`src/rtl/uart_rx.sv`:
```
// UART receiver: 8 data bits, LSB first, one stop bit, no parity.
// Mid-bit sampling is timed from the detected start edge with a per-bit counter.
// A framing error parks the FSM in BRK until the line returns high.
//
// state | meaning
// IDLE  | line idle, waiting for a falling edge on rx_s
// START | counting to the middle of the start bit to confirm it
// DATA  | sampling the 8 data bits at mid-bit
// STOP  | sampling the stop bit, then completing or rejecting the byte
// BRK   | stop bit was low; wait for the line to return high
module uart_rx #(
    parameter int CLKS_PER_BIT = 16
) (
    input  logic       clk,
    input  logic       reset,
    input  logic       rx,
    input  logic       rx_ready,
    output logic [7:0] rx_data,
    output logic       rx_valid,
    output logic       frame_err,
    output logic       overrun,
    output logic       busy
);

    localparam int CW = $clog2(CLKS_PER_BIT);
    localparam logic [CW-1:0] CNT_HALF = CW'(CLKS_PER_BIT / 2 - 1);
    localparam logic [CW-1:0] CNT_FULL = CW'(CLKS_PER_BIT - 1);

    typedef enum logic [2:0] {
        IDLE,
        START,
        DATA,
        STOP,
        BRK
    } state_t;

    state_t          state;
    logic [CW-1:0]   cnt;
    logic [2:0]      bit_idx;
    logic [7:0]      shreg;
    logic            rx_meta;
    logic            rx_s;
    logic            rx_s_d;

    // Two-flop synchronizer plus a delayed copy for falling-edge detection; idle-high reset.
    always_ff @(posedge clk or negedge reset) begin
        if (!reset) begin
            rx_meta <= 1'b1;
            rx_s    <= 1'b1;
            rx_s_d  <= 1'b1;
        end else begin
            rx_meta <= rx;
            rx_s    <= rx_meta;
            rx_s_d  <= rx_s;
        end
    end

    // Receive FSM with the output handshake; completion at the stop edge overrides the consume-clear.
    always_ff @(posedge clk or negedge reset) begin
        if (!reset) begin
            state     <= IDLE;
            cnt       <= '0;
            bit_idx   <= '0;
            shreg     <= 8'h00;
            rx_data   <= 8'h00;
            rx_valid  <= 1'b0;
            frame_err <= 1'b0;
            overrun   <= 1'b0;
        end else begin
            frame_err <= 1'b0;
            overrun   <= 1'b0;
            if (rx_valid && rx_ready) begin
                rx_valid <= 1'b0;
            end
            case (state)
                IDLE: begin
                    if (!rx_s && rx_s_d) begin
                        state <= START;
                        cnt   <= '0;
                    end
                end
                START: begin
                    if (cnt == CNT_HALF) begin
                        cnt     <= '0;
                        bit_idx <= '0;
                        state   <= rx_s ? IDLE : DATA;
                    end else begin
                        cnt <= cnt + 1'b1;
                    end
                end
                DATA: begin
                    if (cnt == CNT_FULL) begin
                        cnt     <= '0;
                        shreg   <= {rx_s, shreg[7:1]};
                        bit_idx <= bit_idx + 1'b1;
                        if (bit_idx == 3'd7) begin
                            state <= STOP;
                        end
                    end else begin
                        cnt <= cnt + 1'b1;
                    end
                end
                STOP: begin
                    if (cnt == CNT_FULL) begin
                        cnt <= '0;
                        if (rx_s) begin
                            state <= IDLE;
                            if (!rx_valid || rx_ready) begin
                                rx_data  <= shreg;
                                rx_valid <= 1'b1;
                            end else begin
                                overrun <= 1'b1;
                            end
                        end else begin
                            frame_err <= 1'b1;
                            state     <= BRK;
                        end
                    end else begin
                        cnt <= cnt + 1'b1;
                    end
                end
                BRK: begin
                    if (rx_s) begin
                        state <= IDLE;
                    end
                end
                default: begin
                    state <= IDLE;
                    cnt   <= '0;
                end
            endcase
        end
    end

    assign busy = (state != IDLE);

endmodule

```
`config.mk`:
```
export PLATFORM = asap7
export DESIGN_NAME = uart_rx
export DESIGN_NICKNAME = d
export VERILOG_FILES = /design/src/rtl/uart_rx.sv
export SDC_FILE = /design/constraint.sdc
export NUM_CORES = 1
export LEC_CHECK = 0
export BUFFER_PORTS_ARGS = -buffer_cell BUFx2_ASAP7_75t_R
export CORE_MARGIN = 1.5
export CORE_UTILIZATION = 63
export CORNER = BC
export DETAILED_ROUTE_END_ITERATION = 8
export GPL_TIMING_DRIVEN = 0
export PLACE_DENSITY_LB_ADDON = 0.05
export SYNTH_ARGS = -nofsm -noshare
export SYNTH_HDL_FRONTEND = slang
export SYNTH_SLANG_ARGS = --single-unit
```
`constraint.sdc`:
```
# times in ps, capacitances in fF
create_clock -name clk -period 530 [get_ports clk]
set_clock_uncertainty 20 [all_clocks]
set_input_delay 106 -clock clk [delete_from_list [all_inputs] [get_ports clk]]
set_output_delay 106 -clock clk [all_outputs]
set_load 2 [all_outputs]
```
==> results of run 1 <==
==> area by class of cell <==
cell class              count  area, µm²
fillers                   171       6.88
plain buffers               5      0.379
clock buffers               8      0.685
flip-flops and latches     32       12.1
inverters                  31       1.36
multi-input cells          90       8.84
repair buffers             15       1.09
tie cells                  32       1.40
well taps                  42       1.22
==> flip-flops by register name, summed over array words and instances (netlist names) <==
register   cells
rx_valid       1
bit_idx        3
rx_s           1
rx_data        8
cnt            4
rx_s_d         1
state          3
rx_meta        1
overrun        1
frame_err      1
shreg          8
==> metal layers <==
metal  wire length (µm)  GRT usage  share of wire
M7                    0          0              0
M3                  183      0.119           0.52
M4                   35     0.0259          0.099
M2                  129      0.131           0.37
M5                    5     0.0177          0.014
M6                    0          0              0
==> worst max-delay path by stage <==
| stage | startpoint | to | slack (ps) | cells past startpoint |
|---|---|---|---|---|
| 6_report | state[0] | busy | 250 | 4 |
| 5_1_grt | state[0] | busy | 244 | 4 |
| 4_1_cts | state[0] | busy | 250 | 4 |
| 3_5_place_dp | state[1] | busy | 293 | 4 |
| 3_3_place_gp | state[1] | busy | 294 | 4 |
| 2_1_floorplan | state[1] | busy | 310 | 3 |
==> placed cells by master (no fill, tap or decap), drive strengths merged, types with 4 or more instances in the layout <==
cell type  netlist  final
AOI21            4      4
OR2             14     14
DFFASRHQN       32     32
OR3              9      9
OA21            18     18
INV             31     31
BUF              5     28
AO21             7      7
TIEHI            1     32
AND3             5      5
NAND2           13     13
NOR2             4      4
==> metrics by stage <==
stage	power, µW	util	setup slack [ps]	cells
final	225	0.798	250	255
after global routing	233	0.798	244	255
after floorplan	158	-	310	190
after global placement	169	0.777	294	247
after detailed placement	171	0.777	293	247
after CTS	225	0.798	250	255
==> power groups by stage <==
stage          Sequential [µW]  Combinational (µW)  Clock [µW]
2_1_floorplan             83.5                75.0           0
3_3_place_gp              84.2                84.5           0
3_5_place_dp              84.8                86.7           0
4_1_cts                   82.9                87.1        55.3
5_1_grt                   83.4                91.3        58.3
6_report                  82.9                87.2        54.5
==> logic make-up (layout without fill, tap and decap cells) <==
logic type	count (synthesis)	in the layout	share of synthesized area
simple gates	54	54	0.219
buf+inv	36	59	0.0763
compound gates	35	35	0.163
other cells	1	32	0.00192
flops	32	32	0.533
xor+xnor	1	1	0.00705
==> flow_metrics.py, run 1 <==
metrics = {
    "power_and_ir_drop": {
        "switching_share": 0.379,
        "p_leak_uw": 0.0131,
        "p_sw_uw": 85.1,
        "power.density_nw_per_um2": 8290,
        "clkPwrFrac": 0.243,
        "irDropWorstVdd_uv": 2860,
        "p_seq_frac": 0.369,
        "p_int_uw": 140,
        "power_frac_comb": 0.388,
    },
    "critical_path": {
        "crit-reg2reg-launch": "cnt[3]",
        "path_buf_inv": 3,
        "path_cells": "BUFx2, AND3x1, INVx1, BUFx2",
        "critical_path_class": "register to output pin",
        "path_max_fanout": 10,
        "cpMaxStageDelayCell": "DFFASRHQNx1",
        "start_kind": "register",
        "worst_path_most_repeated_cell": "BUFx2",
        "cpLargestDelayFamily": "flip-flops",
        "end_kind": "output pin",
        "r2r_slack_ps": 302,
        "cpPeakStageDelay_ps": 48,
        "crit_arrival_ps": 154,
        "r2r-end": "rx_data[5]",
        "rr_worst_depth": 5,
        "cp.required_ps": 404,
    },
    "sta": {
        "drv_slew": 0,
        "max_slew.worst_pin.slew_ps": 102,
        "finalHoldViolCount": 0,
        "setup_tns_ps": 0,
        "holdWs_ps": 12.2,
        "period_share": 0.528,
        "fmax_mhz": 3580,
        "layout_min_cycle_time_ps": 280,
        "finalSetupViolCount": 0,
        "slew_headroom": 0.681,
        "rsz0062_at_grt": "no",
    },
    "route": {
        "first_pass_iters": 2,
        "vias": 1493,
        "wl_per_cell_um": 1.38,
        "remaining_drc_errors": 0,
        "vias_per_cell": 5.85,
        "antenna_left": 0,
        "wl_um": 353,
        "drt_iter0_drc": 14,
    },
    "synth": {
        "synth.avg_cell_area_um2": 0.143,
        "ys_ff_latch": 32,
        "synth_top_area_frac": 0.533,
        "syn-instance-count": 159,
        "synthTopCellsByCount": "32 x DFFASRHQNx1, 31 x INVx1, 18 x OA21x2, 13 x NAND2x1, 12 x OR2x2",
        "yosys.area.top_type": "DFFASRHQNx1",
        "async_reset_ff_frac": 1.00,
        "ys_seq_area_frac": 0.533,
        "synth.distinct_cells": 25,
        "ys.flop_type": "DFFASRHQNx1",
        "synth_warnings": 1,
        "synth.area.top_cells": "DFFASRHQNx1 53%, OA21x2 8.1%, INVx1 6.0%",
        "synth_most_common_cell": "DFFASRHQNx1",
        "netlist_area_um2": 22.7,
    },
    "finish": {
        "antenna_cells": 0,
        "drive_gt1_frac": 0.329,
        "final_cell_area_um2": 27.1,
        "syn2layout_area_growth_pct": 19.2,
        "fin_nets": 216,
    },
    "grt": {
        "grt_max_degree": 33,
        "grt.total_usage": 0.0598,
        "grt_pass1_vias": 1426,
        "overflow": 0,
        "grt_pass1_wl_um": 617,
    },
    "floorplanning": {
        "core_region_area_um2": 34.0,
        "start_util": 0.669,
        "core.rowCount": 21,
        "die_area_um2": 81.1,
        "die-height_um": 9.01,
        "ios": 16,
        "chipWidth_um": 9.01,
    },
    "placement": {
        "place_congestion": 0.537,
        "hpwlAfterDp_um": 269,
        "io_buffers": 15,
        "place_area_um2": 26.4,
    },
    "clock_network": {
        "ctsHoldBuffers": 0,
        "cts_max_path_buffers": 2,
        "cts_num_sinks": 32,
        "cts_setup_buffers": 0,
        "worstSkewPairLatency_ps": 36,
        "cts_made_buffers": 5,
        "cts_root_buf": "BUFx2",
        "htreeDepth": 2,
        "cts_tree": "built",
        "clkTransAtPathRegs_ps": 20,
        "cts_resized": 0,
    },
    "min_path": {
        "worstHoldPathType": "register to register",
        "min_delay_path_depth": 1,
        "holdPathEnd": "rx_s",
        "hold_path.startpoint": "rx_meta",
    },
    "flow_run": {
        "maxCapViolations": 0,
    },
    "status": {
        "status": "complete, no violations",
    },
}
(Power assumes the default switching activity.)
==> inputs of run 2 (changes only) <==
--- a/config.mk
+++ b/config.mk
@@ -7,7 +7,7 @@
 export LEC_CHECK = 0
 export BUFFER_PORTS_ARGS = -buffer_cell BUFx2_ASAP7_75t_R
 export CORE_MARGIN = 1.5
-export CORE_UTILIZATION = 63
+export CORE_UTILIZATION = 53
 export CORNER = BC
 export DETAILED_ROUTE_END_ITERATION = 8
 export GPL_TIMING_DRIVEN = 0
==> constraint.sdc (replaced) <==
# times in ps, capacitances in fF
create_clock -name clk -period 254 [get_ports clk]
set_clock_uncertainty 20 [all_clocks]
set_input_delay 50.8 -clock clk [delete_from_list [all_inputs] [get_ports clk]]
set_output_delay 50.8 -clock clk [all_outputs]
set_load 2 [all_outputs]
==> run 2 against run 1 <==
Effect of this change:
- first-iteration DRC count up 29%
- total power up 110%
- via count down 1.9%
- hold slack worse by 9.2 ps
- critical endpoint is now rx_data[4]
- largest cell class unchanged
==> flow_metrics.py, run 2 (synthesis results as in run 1) <==
metrics = {
    "route": {
        "antenna_left": 0,
        "remaining_drc_errors": 0,
        "drt_iter0_drc": 18,
        "vias_per_cell": 5.63,
        "wl_um": 359,
        "first_pass_iters": 2,
        "wl_per_cell_um": 1.38,
        "vias": 1465,
    },
    "critical_path": {
        "crit-reg2reg-launch": "cnt[1]",
        "rr_worst_depth": 5,
        "cpMaxStageDelayCell": "DFFASRHQNx1",
        "r2r_slack_ps": 25,
        "path_max_fanout": 8,
        "path_depth": 5,
        "start_kind": "register",
        "crit_arrival_ps": 232,
        "path_buf_inv": 0,
        "cp.required_ps": 258,
        "r2r-end": "rx_data[4]",
        "end_kind": "register",
        "cpLargestDelayFamily": "simple AND/OR/NAND/NOR gates",
        "path_cells": "OR4x2, OR4x2, OR2x4, NOR2x2, OA21x2",
        "critical_path.endpoint": "rx_data[4]",
        "cp-startpoint": "cnt[1]",
        "cpPeakStageDelay_ps": 54,
        "critical_path_class": "register to register",
        "worst_path_most_repeated_cell": "OR4x2",
    },
    "power_and_ir_drop": {
        "irDropWorstVdd_uv": 6890,
        "p_sw_uw": 177,
        "power.density_nw_per_um2": 17300,
        "p_leak_uw": 0.0132,
        "switching_share": 0.375,
        "p_int_uw": 296,
        "p_seq_frac": 0.366,
        "clkPwrFrac": 0.250,
        "power_frac_comb": 0.384,
    },
    "placement": {
        "place_area_um2": 26.5,
        "pre_cts_ws_ps": 29.5,
        "hpwlAfterDp_um": 266,
        "place_congestion": 0.502,
        "io_buffers": 15,
    },
    "floorplanning": {
        "ios": 16,
        "start_util": 0.561,
        "chipWidth_um": 9.55,
        "core.rowCount": 23,
        "die_area_um2": 91.2,
        "die-height_um": 9.55,
        "core_region_area_um2": 40.6,
    },
    "clock_network": {
        "htreeDepth": 2,
        "cts_root_buf": "BUFx2",
        "cts_resized": 0,
        "clkTransAtPathRegs_ps": 21,
        "cts_made_buffers": 5,
        "cts_num_sinks": 32,
        "cts_max_path_buffers": 2,
        "worstSkewPairLatency_ps": 36,
        "cts_tree": "built",
    },
    "finish": {
        "antenna_cells": 0,
        "fillers": 198,
        "syn2layout_area_growth_pct": 20.3,
        "drive_gt1_frac": 0.332,
        "layout_common_cells": "32 x DFFASRHQNx1, 32 x TIEHIx1, 31 x INVx1, 27 x BUFx2, 18 x OA21x2",
        "final_cell_area_um2": 27.4,
        "fin_nets": 218,
        "reg.largest.list": "rx_data: 8 flops, shreg: 8 flops, cnt: 4 flops",
    },
    "sta": {
        "slew_headroom": 0.662,
        "fmax_mhz": 4380,
        "finalSetupViolCount": 0,
        "max_slew.worst_pin.slew_ps": 108,
        "period_share": 0.900,
        "drv_slew": 0,
        "finalHoldViolCount": 0,
        "layout_min_cycle_time_ps": 229,
        "setup_ws_ps": 25.4,
        "setup_tns_ps": 0,
        "rsz0062_at_grt": "no",
    },
    "status": {
        "status": "complete, no violations",
    },
    "grt": {
        "grt_pass1_vias": 1446,
        "grt_pass1_wl_um": 607,
        "grt_max_degree": 33,
        "overflow": 0,
        "grt.total_usage": 0.0524,
    },
    "min_path": {
        "worstHoldPathType": "input pin to register",
    },
    "flow_run": {
        "maxCapViolations": 0,
    },
}
run 2: area by class of cell:
type | count | area (µm²) | area share
sequential | 32 | 12.1 | 0.443
inverter | 31 | 1.36 | 0.0496
tap | 46 | 1.34 | 0.0490
timing repair buffer | 17 | 1.24 | 0.0453
tie | 32 | 1.40 | 0.0512
clock buffer | 7 | 0.671 | 0.0245
buffer | 5 | 0.379 | 0.0139
multi-input combinational | 90 | 8.84 | 0.323
run 2: worst reg2reg max path, delay by kind of cell, from the launching register on:
family,cells,stage delay [ps]
flops,1,54
compound gates,1,20
simple gates,4,122
run 2: stage by stage:
stage	power, µW	cells	utilization	hold slack (ps)
after floorplan	331	190	-	5.01
after global placement	353	251	0.654	11.5
after detailed placement	356	251	0.654	12.5
after CTS	474	260	0.674	1.64
after global routing	489	260	0.674	0.463
final	473	260	0.674	2.95
run 2: what timing repair did:
item,in CTS,in global routing
endpoints found under the hold margin,2,0
hold buffers,2,0
setup buffers,0,0
run 2: power groups by stage:
stage	Combinational (µW)	Sequential, µW	Clock (µW)
final	181	173	118
after global routing	190	174	125
after CTS	181	173	120
after detailed placement	180	177	0
after global placement	177	176	0
after floorplan	156	174	0
run 2: how the worst min path moves through the flow:
stage	from	to	cells after the start
2_1_floorplan	reset	rx_meta	0
3_3_place_gp	rx_meta	rx_s	1
3_5_place_dp	rx_meta	rx_s	1
4_1_cts	rx	rx_meta	2
5_1_grt	rx	rx_meta	2
6_report	rx	rx_meta	2
run 2: layer usage:
layer  part of all wire  vias up  global-route usage  wire [µm]
M1                    -      581                   -          -
M2                 0.40      813               0.109        145
M3                 0.50       58               0.105        180
M4                0.067       13              0.0219         24
M5                0.022        0              0.0203          8
M6                    0        0                   0          0
M7                    0        -                   0          0
==> inputs of run 3 (changes only) <==
--- a/config.mk
+++ b/config.mk
@@ -12,6 +12,7 @@
 export DETAILED_ROUTE_END_ITERATION = 8
 export GPL_TIMING_DRIVEN = 0
 export PLACE_DENSITY_LB_ADDON = 0.05
+export SETUP_SLACK_MARGIN = 40.0
 export SYNTH_ARGS = -nofsm -noshare
 export SYNTH_HDL_FRONTEND = slang
 export SYNTH_SLANG_ARGS = --single-unit
==> run 3 against run 2 <==
Effect of this change:
- clock power is essentially flat
- core utilization is 3.8 points higher
- hold slack gained 0.45 ps
- global-route usage rose by 0.47 points
- sequential share of layout area down 2.4 points
- via count up 5.6%
- sequential power decreased by 3%
- critical path depth unchanged
- maximum frequency increased by 7.3%
- wire length up 7.2%
- critical path type unchanged
==> flow_metrics.py, run 3 (synthesis results as in run 1) <==
metrics = {
    "route": {
        "vias_per_cell": 5.65,
        "vias": 1547,
        "antenna_left": 0,
        "remaining_drc_errors": 0,
        "first_pass_iters": 2,
        "wl_per_cell_um": 1.41,
        "drt_iter0_drc": 32,
        "wl_um": 385,
    },
    "finish": {
        "final_cells": 274,
        "drive_gt1_frac": 0.373,
        "antenna_cells": 0,
        "fin_util": 0.712,
        "reg.largest.list": "rx_data: 8 flops, shreg: 8 flops, cnt: 4 flops",
        "fin_nets": 232,
        "syn2layout_area_growth_pct": 27.0,
        "layout_common_cells": "32 x DFFASRHQNx1, 32 x TIEHIx1, 31 x INVx1, 22 x BUFx2, 18 x OA21x2",
    },
    "placement": {
        "hpwlAfterDp_um": 265,
        "place_congestion": 0.499,
        "io_buffers": 15,
        "dp_cells": 251,
    },
    "grt": {
        "grt_max_degree": 33,
        "grt.total_usage": 0.0570,
        "overflow": 0,
        "grt_pass1_vias": 1507,
        "grt_pass1_wl_um": 672,
    },
    "power_and_ir_drop": {
        "irDropWorstVdd_uv": 8000,
        "p_leak_uw": 0.0153,
        "power.density_nw_per_um2": 18300,
    },
    "critical_path": {
        "critical_path_class": "register to register",
        "crit_arrival_ps": 217,
        "end_kind": "register",
        "start_kind": "register",
        "path_max_fanout": 8,
        "rr_worst_depth": 5,
        "cp.required_ps": 258,
    },
    "floorplanning": {
        "die_area_um2": 91.2,
        "chipWidth_um": 9.55,
        "start_util": 0.561,
        "core_region_area_um2": 40.6,
        "die-height_um": 9.55,
        "ios": 16,
        "core.rowCount": 23,
    },
    "sta": {
        "rsz0062_at_grt": "yes",
        "max_slew.worst_pin.slew_ps": 106,
        "drv_slew": 0,
        "finalHoldViolCount": 0,
        "period_share": 0.839,
        "slew_headroom": 0.668,
        "finalSetupViolCount": 0,
        "fmax_mhz": 4690,
        "layout_min_cycle_time_ps": 213,
        "setup_tns_ps": 0,
    },
    "clock_network": {
        "worstSkewPairLatency_ps": 36,
        "cts_num_sinks": 32,
        "cts_max_path_buffers": 2,
        "cts_tree": "built",
        "clkTransAtPathRegs_ps": 20,
        "cts_root_buf": "BUFx2",
        "htreeDepth": 2,
        "cts_made_buffers": 5,
    },
    "min_path": {
        "min_delay_path_depth": 2,
        "worstHoldPathType": "input pin to register",
    },
    "status": {
        "status": "complete, no violations",
    },
    "flow_run": {
        "maxCapViolations": 0,
    },
}
[run 3: changes by cell type in the layout (fill, tap and decap cells not counted)]
| cell | change |
|---|---|
| BUFx2 | -5 |
| BUFx3 | +16 |
| BUFx6f | +3 |
| OR2x4 | -1 |
| OR2x6 | +1 |
[run 3: through the flow]
stage          hold WS (ps)  worst slack, ps  total power [µW]  cell area [µm²]
2_1_floorplan          5.01             39.4               331             24.1
3_3_place_gp           11.5             31.0               353             26.5
3_5_place_dp           12.4             28.9               356             26.5
4_1_cts                2.46             40.2               524             28.7
5_1_grt               0.927             37.3               545             28.9
6_report               3.39             41.0               527             28.9
[run 3: worst max-delay path, stage by stage (launching register included)]
cell         delay (ps)
DFFASRHQNx1          46
OR4x2                37
OR4x2                34
OR3x2                35
AND2x2               19
AOI21x1               8
[run 3: where the power goes]
part	total (µW)	internal (µW)	switching, µW
Sequential	167	155	12.1
Combinational	243	126	117
Clock	117	57.9	59.3
[run 3: metal layers]
metal | global-route usage | wire, µm | up-vias
M7 | 0 | 0 | -
M6 | 0 | 0 | 0
M5 | 0.0132 | 6 | 0
M4 | 0.0292 | 38 | 11
M3 | 0.113 | 192 | 80
M2 | 0.123 | 148 | 847
M1 | - | - | 609
[run 3: layout make-up]
type                            count  area, µm²
Multi-Input combinational cell     90       8.89
Clock buffer                        7      0.671
Timing Repair Buffer               31       2.54
Sequential cell                    32       12.1
Buffer                              5      0.554
Inverter                           31       1.36
Tap cell                           46       1.34
Fill cell                         210       11.7
Tie cell                           32       1.40
[run 3: worst paths after layout]
| check | endpoint | slack (ps) | startpoint |
|---|---|---|---|
| min reg2reg | rx_s | 12 | rx_meta |
| max | rx_data[0] | 41 | cnt[3] |
| max in group asynchronous | rx_s | 155 | reset |
| min | rx_meta | 3 | rx |
| min in group asynchronous | rx_data[2] | 8 | reset |
| max reg2reg | rx_data[0] | 41 | cnt[3] |
[run 3: timing repair]
item,in CTS,in global routing
setup buffers,12,2
hold buffers,2,0
setup endpoints to repair,12,4
pin swaps,3,2
cloned,0,0
endpoints found under the hold margin,2,0
resized for setup,6,2
